**src/rtl/lsu_mem_master.sv**
```systemverilog
`default_nettype none
// ============================================================================
// Module   : lsu_mem_master
// Brief    : Load/store unit acting as initiator toward a word-addressed data
//            memory. Turns byte/half/word CPU accesses into single-word
//            read/write strobes, using read-modify-write for sub-word stores,
//            and returns sign/zero-extended load data with an error flag.
// Revision : 1.0 - initial release
// ============================================================================
module lsu_mem_master #(
    parameter int ADDR_W = 5
) (
    input  logic              clk,
    input  logic              rst_n,
    // CPU request side
    input  logic              req_valid,
    output logic              req_ready,
    input  logic              req_we,
    input  logic [2:0]        req_op,
    input  logic [31:0]       req_addr,
    input  logic [31:0]       req_wdata,
    // CPU response side
    output logic              resp_valid,
    output logic              resp_err,
    output logic [31:0]       resp_rdata,
    // Data memory side
    output logic              mem_read,
    output logic              mem_write,
    output logic [ADDR_W-1:0] mem_addr,
    output logic [31:0]       mem_wdata,
    input  logic [31:0]       mem_rdata
);

    // Access size encodings carried in req_op[1:0]
    localparam logic [1:0] SIZE_B = 2'b00;
    localparam logic [1:0] SIZE_H = 2'b01;
    localparam logic [1:0] SIZE_W = 2'b10;
    localparam logic [1:0] SIZE_X = 2'b11;

    typedef enum logic [1:0] {
        S_IDLE  = 2'd0,
        S_READ  = 2'd1,
        S_WRITE = 2'd2,
        S_RESP  = 2'd3
    } state_t;

    // ------------------------------------------------------------------
    // State and registered request
    // ------------------------------------------------------------------
    state_t              state_q;
    logic                we_q;        // request is a store
    logic [2:0]          op_q;        // size + unsigned flag
    logic [1:0]          addr_lo_q;   // byte offset within the word
    logic [15:0]         wdata_q;     // right-aligned sub-word store data

    // Registered outputs
    logic                req_ready_q;
    logic                resp_valid_q;
    logic                resp_err_q;
    logic [31:0]         resp_rdata_q;
    logic                mem_read_q;
    logic                mem_write_q;
    logic [ADDR_W-1:0]   mem_addr_q;
    logic [31:0]         mem_wdata_q;

    // ------------------------------------------------------------------
    // Acceptance-time decode of the incoming request
    // ------------------------------------------------------------------
    logic [1:0]           w_size;
    logic [31-ADDR_W-2:0] w_addr_hi;
    logic [ADDR_W-1:0]    w_word_addr;
    logic                 w_err;
    logic                 w_needs_read;

    assign w_size      = req_op[1:0];
    assign w_addr_hi   = req_addr[31:ADDR_W+2];
    assign w_word_addr = req_addr[ADDR_W+1:2];

    // Error priority: illegal size, half misaligned, word misaligned, range.
    // All terms are OR-ed since any one suppresses the memory access.
    assign w_err = (w_size == SIZE_X)
                || ((w_size == SIZE_H) && req_addr[0])
                || ((w_size == SIZE_W) && (req_addr[1:0] != 2'b00))
                || (w_addr_hi != '0);

    // Loads always read; stores read first only when they do not cover the word
    assign w_needs_read = !req_we || (w_size != SIZE_W);

    // ------------------------------------------------------------------
    // Load lane selection with sign/zero extension (little-endian lanes)
    // ------------------------------------------------------------------
    function automatic logic [31:0] load_extract(
        input logic [31:0] word,
        input logic [2:0]  op,
        input logic [1:0]  lo
    );
        logic [7:0]  b;
        logic [15:0] h;
        b = 8'h00;
        case (lo)
            2'd0:    b = word[7:0];
            2'd1:    b = word[15:8];
            2'd2:    b = word[23:16];
            default: b = word[31:24];
        endcase
        h = lo[1] ? word[31:16] : word[15:0];
        case (op[1:0])
            SIZE_B:  load_extract = op[2] ? {24'h000000, b} : {{24{b[7]}}, b};
            SIZE_H:  load_extract = op[2] ? {16'h0000, h}   : {{16{h[15]}}, h};
            default: load_extract = word;
        endcase
    endfunction

    // ------------------------------------------------------------------
    // Sub-word store: replace the addressed lane inside the fetched word
    // ------------------------------------------------------------------
    function automatic logic [31:0] store_merge(
        input logic [31:0] word,
        input logic [1:0]  size,
        input logic [1:0]  lo,
        input logic [15:0] wd
    );
        store_merge = word;
        if (size == SIZE_B) begin
            case (lo)
                2'd0:    store_merge[7:0]   = wd[7:0];
                2'd1:    store_merge[15:8]  = wd[7:0];
                2'd2:    store_merge[23:16] = wd[7:0];
                default: store_merge[31:24] = wd[7:0];
            endcase
        end else if (size == SIZE_H) begin
            if (lo[1]) begin
                store_merge[31:16] = wd;
            end else begin
                store_merge[15:0]  = wd;
            end
        end
    endfunction

    // Control FSM: all outputs are registered and set on the edge entering
    // the state that owns them, so they behave as Moore decodes of state.
    always_ff @(posedge clk or negedge rst_n) begin
        if (!rst_n) begin
            state_q      <= S_IDLE;
            we_q         <= 1'b0;
            op_q         <= 3'b000;
            addr_lo_q    <= 2'b00;
            wdata_q      <= 16'h0000;
            req_ready_q  <= 1'b1;
            resp_valid_q <= 1'b0;
            resp_err_q   <= 1'b0;
            resp_rdata_q <= 32'h0000_0000;
            mem_read_q   <= 1'b0;
            mem_write_q  <= 1'b0;
            mem_addr_q   <= '0;
            mem_wdata_q  <= 32'h0000_0000;
        end else begin
            case (state_q)
                S_IDLE: begin
                    if (req_valid) begin
                        we_q        <= req_we;
                        op_q        <= req_op;
                        addr_lo_q   <= req_addr[1:0];
                        wdata_q     <= req_wdata[15:0];
                        req_ready_q <= 1'b0;
                        if (w_err) begin
                            // No memory traffic; report immediately
                            state_q      <= S_RESP;
                            resp_valid_q <= 1'b1;
                            resp_err_q   <= 1'b1;
                            resp_rdata_q <= 32'h0000_0000;
                        end else if (w_needs_read) begin
                            state_q    <= S_READ;
                            mem_read_q <= 1'b1;
                            mem_addr_q <= w_word_addr;
                        end else begin
                            // Full-word store needs no merge
                            state_q     <= S_WRITE;
                            mem_write_q <= 1'b1;
                            mem_addr_q  <= w_word_addr;
                            mem_wdata_q <= req_wdata;
                        end
                    end
                end

                S_READ: begin
                    mem_read_q <= 1'b0;
                    if (we_q) begin
                        // Memory data is combinational: merge it this edge
                        state_q     <= S_WRITE;
                        mem_write_q <= 1'b1;
                        mem_wdata_q <= store_merge(mem_rdata, op_q[1:0],
                                                   addr_lo_q, wdata_q);
                    end else begin
                        state_q      <= S_RESP;
                        resp_valid_q <= 1'b1;
                        resp_err_q   <= 1'b0;
                        resp_rdata_q <= load_extract(mem_rdata, op_q, addr_lo_q);
                    end
                end

                S_WRITE: begin
                    mem_write_q  <= 1'b0;
                    state_q      <= S_RESP;
                    resp_valid_q <= 1'b1;
                    resp_err_q   <= 1'b0;
                    resp_rdata_q <= 32'h0000_0000;
                end

                S_RESP: begin
                    resp_valid_q <= 1'b0;
                    req_ready_q  <= 1'b1;
                    state_q      <= S_IDLE;
                end

                default: begin
                    state_q      <= S_IDLE;
                    req_ready_q  <= 1'b1;
                    resp_valid_q <= 1'b0;
                    mem_read_q   <= 1'b0;
                    mem_write_q  <= 1'b0;
                end
            endcase
        end
    end

    assign req_ready  = req_ready_q;
    assign resp_valid = resp_valid_q;
    assign resp_err   = resp_err_q;
    assign resp_rdata = resp_rdata_q;
    assign mem_read   = mem_read_q;
    assign mem_write  = mem_write_q;
    assign mem_addr   = mem_addr_q;
    assign mem_wdata  = mem_wdata_q;

endmodule
`default_nettype wire

```
**config.mk**
```make
export PLATFORM = asap7
export DESIGN_NAME = lsu_mem_master
export DESIGN_NICKNAME = d
export VERILOG_FILES = /design/src/rtl/lsu_mem_master.sv
export SDC_FILE = /design/constraint.sdc
export NUM_CORES = 1
export LEC_CHECK = 0
export ABC_AREA = 0
export ABC_CLOCK_PERIOD_IN_PS = 450
export BUFFER_PORTS_ARGS = -buffer_cell BUFx4_ASAP7_75t_R
export CAP_MARGIN = 25
export CORE_AREA = 0.8 0.8 14.9 15.1
export CORNER = BC
export DETAILED_ROUTE_END_ITERATION = 6
export DIE_AREA = 0 0 15.7 15.9
export PLACE_DENSITY = 0.78
export SYNTH_ARGS = -nofsm -noshare
export SYNTH_HDL_FRONTEND = slang
export SYNTH_SLANG_ARGS = --single-unit
```
**constraint.sdc**
```tcl
# times in ps, capacitances in fF
create_clock -name clk -period 450 [get_ports clk]
set_input_delay 45 -clock clk [delete_from_list [all_inputs] [get_ports clk]]
set_output_delay 45 -clock clk [all_outputs]
set_load 0.5 [all_outputs]
```
---- Word level (Yosys, flattened, before mapping) ----
Index checks and enable logic that the tools add are counted.
word-level totals
  flip-flop bits (word level) ............. 98
  bits of input ports ..................... 103
  output and inout bits ................... 74
  logic and storage cells ................. 99
operators by class
  eq/ne operators ......................... 17
  muxes and demuxes ....................... 44
  bitwise gates (word level) .............. 1
  reductions and logical operators ........ 24
operators by type and width
  operator            number
  $mux 32             11
  $pmux 32 s2         2
  $pmux 32 s3         1
  $mux 16             3
  $mux 8              4
  $reduce_bool 25->1  1
  $pmux 8 s3          1
  $ne 2x2->1 const B  8
  $mux 1              13
  $eq 2x2->1 const B  5
  $reduce_and 5->1    2
  $eq 2x1->1 const B  4
  $pmux 2 s4          1
  $reduce_and 4->1    2
  $logic_not 2->1     3
  $mux 2              3
  $pmux 1 s3          2
  $reduce_and 3->1    2
  $reduce_bool 2->1   3
  $logic_or 1x1->1    4
  $pmux 1 s2          2
  $pmux 1 s4          1
  $reduce_and 2->1    2
  $reduce_bool 3->1   1
  other kinds (4)     5

---- Longest topological paths before layout ----
Gate-level depths: netlist (run 1).
  depth in word-level cells ............... 8
  mapped depth ............................ 8

---- Worst setup path before layout (run 1) ----
Ideal clock, no wire load.
  kind .................................... input-to-reg
  from .................................... in req_addr[18]
  to ...................................... reg resp_rdata_q[24], in the netlist resp_rdata[24]
  library setup time ...................... 14.8 ps
  arrival time ............................ 203.5 ps
  data required time ...................... 435.2 ps
  slack ................................... 231.6 ps
  stages .................................. 7
  buffers on the path ..................... 2
  cell sequence ........................... OR4x1 -> OR3x1 -> OR5x1 -> BUFx6f -> NAND2x2 -> BUFx6f -> AO32x2
between the ends
  cells in the longest elaborated chain, start to end .. 4
RTL lines
  item                               RTL line  source
  start: declaration                 20        input logic [31:0] req_addr,
  $reduce_bool 25->1                 84        || (w_addr_hi != '0);
  $logic_or 1x1->1                   84
  $ne 2x2->1 (no source line)        --
  $reduce_and 4->1 (no source line)  --
  end signal: assignment             198       resp_rdata_q <= load_extract(mem_rdata, op_q, addr_lo_q);
  end: declaration                   60        logic [31:0] resp_rdata_q;
Every way passes these cells.
A chain may end at the register's enable or synchronous reset.

---- Final worst setup path (run 1) ----
  from .................................... reg state_q[1]
  to ...................................... reg mem_addr_q[1], in the netlist mem_addr[1]
between the ends
  cells in the longest elaborated chain, start to end .. 2
RTL lines
  item                               RTL line  source
  start: declaration                 50        state_t state_q;
  start signal: assignment           144       state_q <= S_IDLE;
  start signal: assignment           168       state_q <= S_RESP;
  start signal: assignment           173       state_q <= S_READ;
  $logic_not 2->1                    158       case (state_q)
  $reduce_and 3->1 (no source line)  --
  end signal: assignment             175       mem_addr_q <= w_word_addr;
  end signal: assignment             180       mem_addr_q <= w_word_addr;
  end: declaration                   63        logic [ADDR_W-1:0] mem_addr_q;
Every way passes these cells.

==> flow_metrics.py, run 1 <==
metrics = {
    "synth": {
        "ys_seq_area_share_pct": 34.92,
        "yosys-top-cells-area": "DFFASRHQNx1 35%, OA21x2 11%, AO21x1 7.6%",
        "synthTopCellsByCount": "123 x INVx1, 115 x OA21x2, 98 x DFFASRHQNx1, 92 x AO21x1, 64 x BUFx2",
        "ys.flop_type": "DFFASRHQNx1",
        "synth_most_common_cell": "INVx1",
        "synth.largest_area_cell": "DFFASRHQNx1",
        "ys_seq_elements": 98,
        "post_synth_num_cell_types": 35,
        "synth.avg_cell_area_um2": 0.1283,
        "yosys_warnings": 1,
        "yosysTopAreaCellShare_pct": 34.92,
        "synth_area_um2": 106.4,
        "syn_inst": 829,
        "synthArstFlopShare_pct": 100.0,
    },
    "placed_design": {
        "gp_congestion": 0.5782,
        "placed_cell_area_um2": 126.9,
        "dp_slack_ps": 128.2,
        "dp_hpwl_um": 2031,
        "portBuffers": 176,
    },
    "clock_tree": {
        "cts_max_level": 3,
        "cts_tree": "done",
        "holdBufCountCts": 0,
        "cts_buffers": 9,
        "post-cts-setup-buffers": 0,
        "insertion_delay_ps": 51,
        "path_clk_slew_ps": 22,
        "cts_buffer_depth": 2,
        "cts.repair.resized": 0,
        "clock_sinks": 98,
        "ctsRootBufferMaster": "BUFx4",
    },
    "cells_and_area": {
        "fillCellCount": 1154,
        "nets": 1153,
        "stdcell_area_um2": 128.9,
        "layout-drive-gt1-share_pct": 39.34,
        "synthToLayoutAreaGrowth_pct": 21.22,
        "postLayoutCoreUtil_pct": 65.41,
        "diodes": 0,
    },
    "floorplan": {
        "core-area_um2": 197.1,
        "ioPinCount": 177,
        "dieArea_um2": 249.6,
        "die_w_um": 15.70,
        "num_rows": 52,
        "initial_core_util_pct": 53.96,
        "fp.dieH_um": 15.90,
    },
    "timing": {
        "setup_slack_ps": 121.3,
        "final-hold-violation-count": 0,
        "max_freq_mhz": 3043,
        "tns_ps": 0,
        "period_share_pct": 73.04,
        "fin_skew_ps": 4.113,
        "setup_viol": 0,
        "slew_viol_final": 0,
        "worstMarginPinSlew_ps": 244.9,
        "rsz0062_at_grt": "false",
        "fin_crit_ps": 328.7,
        "relSlewSlack_pct": 23.46,
    },
    "worst_setup_path": {
        "cp-startpoint": "state_q[1]$_DFFE_PN0P_",
        "crit_slowest_cell": "DFFASRHQNx1",
        "cp_max_fo": 32,
        "cp_cell_sequence": "AND3x1 > BUFx3 > INVx1 > OR4x1 > NAND2x1 > OA21x2",
        "r2r-start": "state_q[1]$_DFFE_PN0P_",
        "arrival_ps": 369,
        "end_kind": "register",
        "path_depth": 6,
        "reg2reg_depth": 6,
        "critical_path.top_delay_family": "simple AND/OR/NAND/NOR gates",
        "cp.required_ps": 490,
        "slowest_delay_ps": 100,
        "worstSetupStartpointType": "register",
        "critPathBufInv": 2,
        "critical_path_class": "register to register",
    },
    "power_and_ir_drop": {
        "p_per_area_mw_per_mm2": 19380,
        "leakagePower_nw": 66.60,
        "peakVddDrop_uv": 6195,
        "finalPower_mw": 2.499,
    },
    "route": {
        "drt_first_pass_iters": 4,
        "avgViaCountPerCell": 7.645,
        "wl_m3_um": 1302,
        "wl_m4_um": 364,
        "ant_nets": 0,
        "avgRoutedWirePerCell_um": 2.341,
        "routedLengthm2_um": 933,
        "drc": 0,
        "via_count": 8861,
        "wl_um": 2713,
        "dr.first_iter.drc_count": 306,
    },
    "grt": {
        "grt.overflow.total": 0,
        "grt_pass1_wl_um": 4166,
        "grt_usage_pct": 13.33,
        "grt_pass1_vias": 8076,
        "grt_max_degree": 99,
    },
    "status": {
        "status": "finished, final reports clean",
    },
    "worst_hold_path": {
        "holdCritPathClass": "input pin to asynchronous set/reset pin",
    },
    "flow_run": {
        "drv_cap": 0,
    },
}
## cell usage in the layout (no fill, tap or decap), types with 3 or more instances in the layout
cell	synthesis	final
AO21x1	92	92
AOI22x1	5	5
OA211x2	10	10
BUFx3	5	9
NOR2x1	22	22
AND2x2	33	33
OA21x2	115	115
DFFASRHQNx1	98	98
OA22x2	6	6
NAND2x1	40	40
AND3x1	41	41
TIEHIx1	1	98
OA31x2	14	14
AO32x2	3	3
OR2x2	6	6
AO31x2	17	17
AO32x1	18	18
AO222x2	5	5
OAI22x1	5	5
OR3x1	20	20
OAI21x1	20	20
OR4x1	11	11
AOI21x1	18	18
INVx1	123	123
BUFx4	0	185
AO22x1	17	17
AO221x1	8	8
## power breakdown
part	switching (mW)	total, mW	internal, mW
sequential	0.122	0.653	0.530
clock	0.118	0.208	0.0895
combinational	0.799	1.64	0.840
## final timing paths
| kind | end | slack, ps |
|---|---|---|
| worst max-delay path | mem_addr[1]$_DFFE_PN0P_ | 121 |
| worst min-delay path | mem_addr[3]$_DFFE_PN0P_ | 4 |
| worst max register to register | mem_addr[1]$_DFFE_PN0P_ | 121 |
| worst min register to register | mem_read$_DFFE_PN0P_ | 40 |
| max in group asynchronous | req_ready$_DFFE_PN1P_ | 363 |
| min in group clk | wdata_q[12]$_DFFE_PN0P_ | 11 |
## per-stage QoR
stage,std cells,hold slack [ps]
2_1_floorplan,926,19.21
3_3_place_gp,1143,39.31
3_5_place_dp,1143,39.44
4_1_cts,1159,9.585
5_1_grt,1159,7.624
6_report,1159,4.317
## flip-flops by register name, indices dropped and copies added (netlist names), 2 cells and up
name / count
mem_wdata: 32
state_q: 2
wdata_q: 16
op_q: 3
resp_rdata: 32
mem_addr: 5
addr_lo_q: 2
## layout make-up
class,count,area (um2),area share [%]
Clock buffer,12,1.502,1.165
Clock inverter,4,0.5832,0.4523
Inverter,123,5.380,4.172
Multi-Input combinational cell,534,58.12,45.07
Sequential cell,98,37.15,28.81
Tap cell,104,3.033,2.352
Tie cell,98,4.287,3.324
Timing Repair Buffer,186,18.90,14.65
## metal layers
| layer | vias to the layer above | global-route usage, % | part of all wire, % |
|---|---|---|---|
| M7 | - | 0 | 0 |
| M6 | 0 | 0 | 0 |
| M5 | 0 | 3.554 | 4.1 |
| M4 | 122 | 3.323 | 13 |
| M3 | 741 | 26.72 | 48 |
| M2 | 4766 | 31.59 | 34 |
| M1 | 3232 | - | - |
## cells by family after synthesis
kind of cell / Yosys count / synth area share, %
buffers and inverters: 196 / 10.40
other: 1 / 0.04112
and+or+nand+nor: 178 / 15.01
DFF: 98 / 34.92
AOI/OAI and AO/OA: 356 / 39.62
(Power assumes the default switching activity.)
==> inputs of run 2 (changes only) <==
==> config.mk (replaced) <==
export PLATFORM = asap7
export DESIGN_NAME = lsu_mem_master
export DESIGN_NICKNAME = d
export VERILOG_FILES = /design/src/rtl/lsu_mem_master.sv
export SDC_FILE = /design/constraint.sdc
export NUM_CORES = 1
export LEC_CHECK = 0
export ABC_AREA = 0
export ABC_CLOCK_PERIOD_IN_PS = 290
export BUFFER_PORTS_ARGS = -buffer_cell BUFx4_ASAP7_75t_R
export CAP_MARGIN = 25
export CORE_AREA = 0.8 0.8 15.4 15.6
export CORNER = BC
export DETAILED_ROUTE_END_ITERATION = 6
export DIE_AREA = 0 0 16.2 16.4
export PLACE_DENSITY = 0.76
export SYNTH_ARGS = -nofsm -noshare
export SYNTH_HDL_FRONTEND = slang
export SYNTH_SLANG_ARGS = --single-unit
==> constraint.sdc (replaced) <==
# times in ps, capacitances in fF
create_clock -name clk -period 290 [get_ports clk]
set_input_delay 29 -clock clk [delete_from_list [all_inputs] [get_ports clk]]
set_output_delay 29 -clock clk [all_outputs]
set_load 0.5 [all_outputs]
==> flow_metrics.py, run 2 (synthesized netlist as in run 1, its figures left out) <==
metrics = {
    "status": {
        "status": "finished, final reports clean",
    },
    "route": {
        "wl_m3_um": 1262,
        "avgViaCountPerCell": 7.433,
        "ant_nets": 0,
        "routedLengthm2_um": 999,
        "wl_um": 2698,
        "avgRoutedWirePerCell_um": 2.263,
        "wl_m4_um": 347,
        "via_count": 8860,
        "drt_first_pass_iters": 4,
        "drc": 0,
        "dr.first_iter.drc_count": 235,
    },
    "floorplan": {
        "initial_core_util_pct": 50.04,
        "ioPinCount": 177,
        "num_rows": 54,
        "die_w_um": 16.20,
        "fp.dieH_um": 16.40,
        "dieArea_um2": 265.7,
        "core-area_um2": 212.6,
    },
    "worst_setup_path": {
        "cp.required_ps": 326,
        "cp_max_fo": 37,
        "cp_cell_sequence": "INVx1 > AND2x2 > BUFx3 > AO32x2",
        "end_kind": "register",
        "reg2reg_depth": 4,
        "slowest_delay_ps": 65,
        "crit_slowest_cell": "DFFASRHQNx1",
        "cp-startpoint": "state_q[0]$_DFFE_PN0P_",
        "arrival_ps": 289,
        "worstSetupStartpointType": "register",
        "r2r-start": "state_q[0]$_DFFE_PN0P_",
        "critical_path_class": "register to register",
    },
    "timing": {
        "slew_viol_final": 0,
        "max_freq_mhz": 3951,
        "fin_crit_ps": 253.1,
        "worstMarginPinSlew_ps": 159.0,
        "tns_ps": 0,
        "rsz0062_at_grt": "false",
        "period_share_pct": 87.27,
        "setup_viol": 0,
        "fin_skew_ps": 5.368,
        "final-hold-violation-count": 0,
        "relSlewSlack_pct": 50.30,
    },
    "clock_tree": {
        "path_clk_slew_ps": 25,
        "cts_buffers": 9,
        "cts_tree": "done",
        "ctsRootBufferMaster": "BUFx4",
        "post-cts-setup-buffers": 0,
        "cts_max_level": 3,
        "insertion_delay_ps": 51,
        "cts.repair.resized": 0,
        "clock_sinks": 98,
        "cts_buffer_depth": 2,
    },
    "placed_design": {
        "gp_congestion": 0.5987,
        "portBuffers": 176,
        "dp_hpwl_um": 2063,
        "placed_cell_area_um2": 128.3,
    },
    "grt": {
        "grt_usage_pct": 12.38,
        "grt_pass1_vias": 7995,
        "grt_max_degree": 66,
        "grt.overflow.total": 0,
        "grt_pass1_wl_um": 4170,
    },
    "cells_and_area": {
        "nets": 1182,
        "fillCellCount": 1233,
        "layout_common_cells": "185 x BUFx4, 123 x INVx1, 115 x OA21x2",
        "postLayoutCoreUtil_pct": 61.91,
        "synthToLayoutAreaGrowth_pct": 23.71,
        "stdcell_area_um2": 131.6,
        "final_common_cell": "BUFx4",
        "layout-drive-gt1-share_pct": 40.96,
        "diodes": 0,
    },
    "power_and_ir_drop": {
        "leakagePower_nw": 68.72,
        "peakVddDrop_uv": 7483,
        "finalPower_mw": 3.905,
        "p_per_area_mw_per_mm2": 29680,
    },
    "worst_hold_path": {
        "holdCritPathClass": "input pin to asynchronous set/reset pin",
    },
    "flow_run": {
        "drv_cap": 0,
    },
}
==> run 2: worst paths after layout <==
path	endpoint	slack, ps
hold reg to reg	resp_rdata[4]$_DFFE_PN0P_	41
setup reg to reg	resp_rdata[28]$_DFFE_PN0P_	37
hold / removal	mem_wdata[25]$_DFFE_PN0P_	1
setup / recovery	resp_rdata[28]$_DFFE_PN0P_	37
max in group asynchronous	req_ready$_DFFE_PN1P_	210
min in group clk	mem_addr[1]$_DFFE_PN0P_	5
==> run 2: repair_timing <==
action,4_1_cts,5_1_grt
hold endpoints to repair,29,0
hold buffers,16,0
setup endpoints to repair,0,0
==> run 2: power by group <==
part	leakage (nW)	internal, mW	switching, mW
combinational	56.0	1.32	1.28
sequential	11.2	0.822	0.159
clock	1.51	0.139	0.185
total	68.7	2.29	1.62
==> run 2: through the flow <==
step	instances	hold WS [ps]	worst slack, ps
6_report	1192	1.037	36.92
3_5_place_dp	1160	40.48	53.00
2_1_floorplan	926	3.208	83.59
5_1_grt	1192	2.277	34.99
4_1_cts	1192	4.313	48.50
3_3_place_gp	1160	40.24	55.60
==> run 2: routing by layer <==
layer	track usage, %	up-vias	share of wire (%)
M1	-	3290	-
M6	0	0	0
M5	2.826	2	3.3
M4	3.704	117	13
M2	30.56	4754	37
M3	23.71	697	47
M7	0	-	0
==> run 2: layout make-up <==
| type | instances | area, um2 | share of cell area (%) |
|---|---|---|---|
| clock buffer | 12 | 1.502 | 1.141 |
| tie | 98 | 4.287 | 3.257 |
| sequential | 98 | 37.15 | 28.23 |
| clock inverter | 4 | 0.5832 | 0.4432 |
| timing repair buffer | 215 | 21.43 | 16.29 |
| tap | 108 | 3.149 | 2.393 |
| inverter | 123 | 5.380 | 4.088 |
| multi-input combinational | 534 | 58.12 | 44.16 |
==> run 2: worst max-delay path: cells and delay by family, from the launching register on <==
kind                   cells  cell delay [ps]
AO/OA/AOI/OAI              1               27
buffers and inverters      2               72
flip-flops                 1               65
AND/OR/NAND/NOR            1               56
==> inputs of run 3 (changes only) <==
--- a/config.mk
+++ b/config.mk
@@ -7,7 +7,7 @@
 export LEC_CHECK = 0
 export ABC_AREA = 0
 export ABC_CLOCK_PERIOD_IN_PS = 290
-export BUFFER_PORTS_ARGS = -buffer_cell BUFx4_ASAP7_75t_R
+export BUFFER_PORTS_ARGS = -buffer_cell BUFx2_ASAP7_75t_R
 export CAP_MARGIN = 25
 export CORE_AREA = 0.8 0.8 15.4 15.6
 export CORNER = BC
==> flow_metrics.py, run 3 (synthesized netlist as in run 1, its figures left out) <==
metrics = {
    "status": {
        "status": "finished, final reports clean",
    },
    "worst_setup_path": {
        "end_kind": "register",
        "slowest_delay_ps": 64,
        "cp.required_ps": 326,
        "crit_slowest_cell": "DFFASRHQNx1",
        "reg2reg_depth": 6,
        "cp_cell_sequence": "AND2x2 > OA31x2 > OR3x1 > BUFx3 > OA21x2 > AOI21x1",
        "critical_path.top_delay_family": "compound AO/OA/AOI/OAI gates",
        "cp_max_fo": 32,
        "path_depth": 6,
        "critPathBufInv": 1,
        "arrival_ps": 280,
        "critical_path_class": "register to register",
        "worstSetupStartpointType": "register",
    },
    "clock_tree": {
        "clock_sinks": 98,
        "cts_max_level": 3,
        "insertion_delay_ps": 50,
        "path_clk_slew_ps": 24,
        "cts_buffers": 9,
        "post-cts-setup-buffers": 0,
        "ctsRootBufferMaster": "BUFx4",
        "cts_tree": "done",
        "cts_buffer_depth": 2,
        "cts.repair.resized": 0,
    },
    "cells_and_area": {
        "synthToLayoutAreaGrowth_pct": 19.63,
        "layout-drive-gt1-share_pct": 41.55,
        "postLayoutCoreUtil_pct": 59.86,
        "diodes": 0,
        "layout_common_cells": "199 x BUFx2, 123 x INVx1, 115 x OA21x2",
        "nets": 1194,
        "final_common_cell": "BUFx2",
    },
    "floorplan": {
        "fp.dieH_um": 16.40,
        "die_w_um": 16.20,
        "core-area_um2": 212.6,
        "dieArea_um2": 265.7,
        "ioPinCount": 177,
        "initial_core_util_pct": 50.04,
        "num_rows": 54,
    },
    "placed_design": {
        "gp_congestion": 0.5846,
        "portBuffers": 176,
        "dp_hpwl_um": 2071,
    },
    "grt": {
        "grt_usage_pct": 12.31,
        "grt_pass1_wl_um": 4137,
        "grt_pass1_vias": 7908,
        "grt.overflow.total": 0,
        "grt_max_degree": 48,
    },
    "timing": {
        "fin_skew_ps": 3.961,
        "tns_ps": 0,
        "rsz0062_at_grt": "false",
        "period_share_pct": 84.35,
        "setup_viol": 0,
        "max_freq_mhz": 4088,
        "final-hold-violation-count": 0,
        "worstMarginPinSlew_ps": 121.5,
        "relSlewSlack_pct": 62.04,
        "fin_crit_ps": 244.6,
        "slew_viol_final": 0,
    },
    "power_and_ir_drop": {
        "leakagePower_nw": 63.10,
        "swShare_pct": 43.09,
        "p_int_mw": 2.143,
        "power_frac_clock_pct": 8.2,
        "p_seq_share_pct": 25.7,
        "p_switching_mw": 1.622,
        "power_frac_comb_pct": 66.1,
        "peakVddDrop_uv": 9459,
        "p_per_area_mw_per_mm2": 29580,
    },
    "route": {
        "drc": 0,
        "via_count": 9004,
        "wl_um": 2720,
        "avgViaCountPerCell": 7.485,
        "avgRoutedWirePerCell_um": 2.261,
        "ant_nets": 0,
        "drt_first_pass_iters": 4,
        "dr.first_iter.drc_count": 262,
    },
    "flow_run": {
        "drv_cap": 0,
    },
    "worst_hold_path": {
        "holdCritPathClass": "input pin to asynchronous set/reset pin",
    },
}
[run 3: cell count changes in the layout (fill, tap and decap cells not counted)]
cell,previous run,this run
BUFx4,185,9
INVx4,1,2
BUFx8,2,1
INVx3,1,0
BUFx2,16,199
BUFx3,18,23
[run 3: final timing paths]
| path | from | endpoint | slack [ps] |
|---|---|---|---|
| max | state_q[1]$_DFFE_PN0P_ | mem_wdata[22]$_DFFE_PN0P_ | 45 |
| max reg2reg | state_q[1]$_DFFE_PN0P_ | mem_wdata[22]$_DFFE_PN0P_ | 45 |
| min in group clk | req_wdata[30] | mem_wdata[30]$_DFFE_PN0P_ | 2 |
| min | rst_n | mem_wdata[27]$_DFFE_PN0P_ | 1 |
| min reg2reg | mem_read$_DFFE_PN0P_ | mem_read$_DFFE_PN0P_ | 40 |
| max in group asynchronous | rst_n | req_ready$_DFFE_PN1P_ | 201 |
[run 3: worst register-to-register path, stage delays in order, from the launching register on]
cell,delay (ps)
DFFASRHQNx1,64
AND2x2,31
OA31x2,22
OR3x1,23
BUFx3,25
OA21x2,57
AOI21x1,9
[run 3: per-stage QoR]
stage / setup slack, ps / cells / hold slack, ps / power (mW) / area, um2
after floorplan: 83.59 / 926 / 3.208 / 3.059 / 110.6
after global placement: 61.20 / 1165 / 38.97 / 3.427 / 123.7
after detailed placement: 58.98 / 1165 / 39.38 / 3.446 / 123.7
after CTS: 56.11 / 1196 / 0.7503 / 3.751 / 126.7
after global routing: 40.73 / 1203 / 0.03335 / 3.890 / 127.3
final: 45.39 / 1203 / 1.276 / 3.765 / 127.3
[run 3: what timing repair did]
action	4_1_cts	5_1_grt
hold buffers	16	7
endpoints found under the hold margin	36	7
setup endpoints to repair	0	0
[run 3: power by group through the flow]
| stage | combinational, mW | sequential [mW] | clock [mW] |
|---|---|---|---|
| after global placement | 2.45 | 0.979 | 0 |
| after detailed placement | 2.46 | 0.983 | 0 |
| after global routing | 2.59 | 0.978 | 0.324 |
| final | 2.49 | 0.968 | 0.309 |
| after floorplan | 2.11 | 0.947 | 0 |
| after CTS | 2.48 | 0.966 | 0.309 |
[run 3: layout make-up]
| cell class | instances | area (um2) |
|---|---|---|
| fillers | 1198 | 85.32 |
| multi-input cells | 534 | 58.12 |
| clock inverters | 4 | 0.5978 |
| well taps | 108 | 3.149 |
| inverters | 123 | 5.380 |
| repair buffers | 227 | 17.25 |
| clock buffers | 11 | 1.327 |
| flip-flops and latches | 98 | 37.15 |
| tie cells | 98 | 4.287 |
[run 3: routing by layer]
metal  vias to the layer above  routed length (um)  track usage (%)
M7                           -                   0                0
M6                           0                   0                0
M5                           0                  96            2.888
M4                         120                 415            4.533
M3                         765                1267            23.45
M2                        4806                 941            29.74
M1                        3313                   -                -
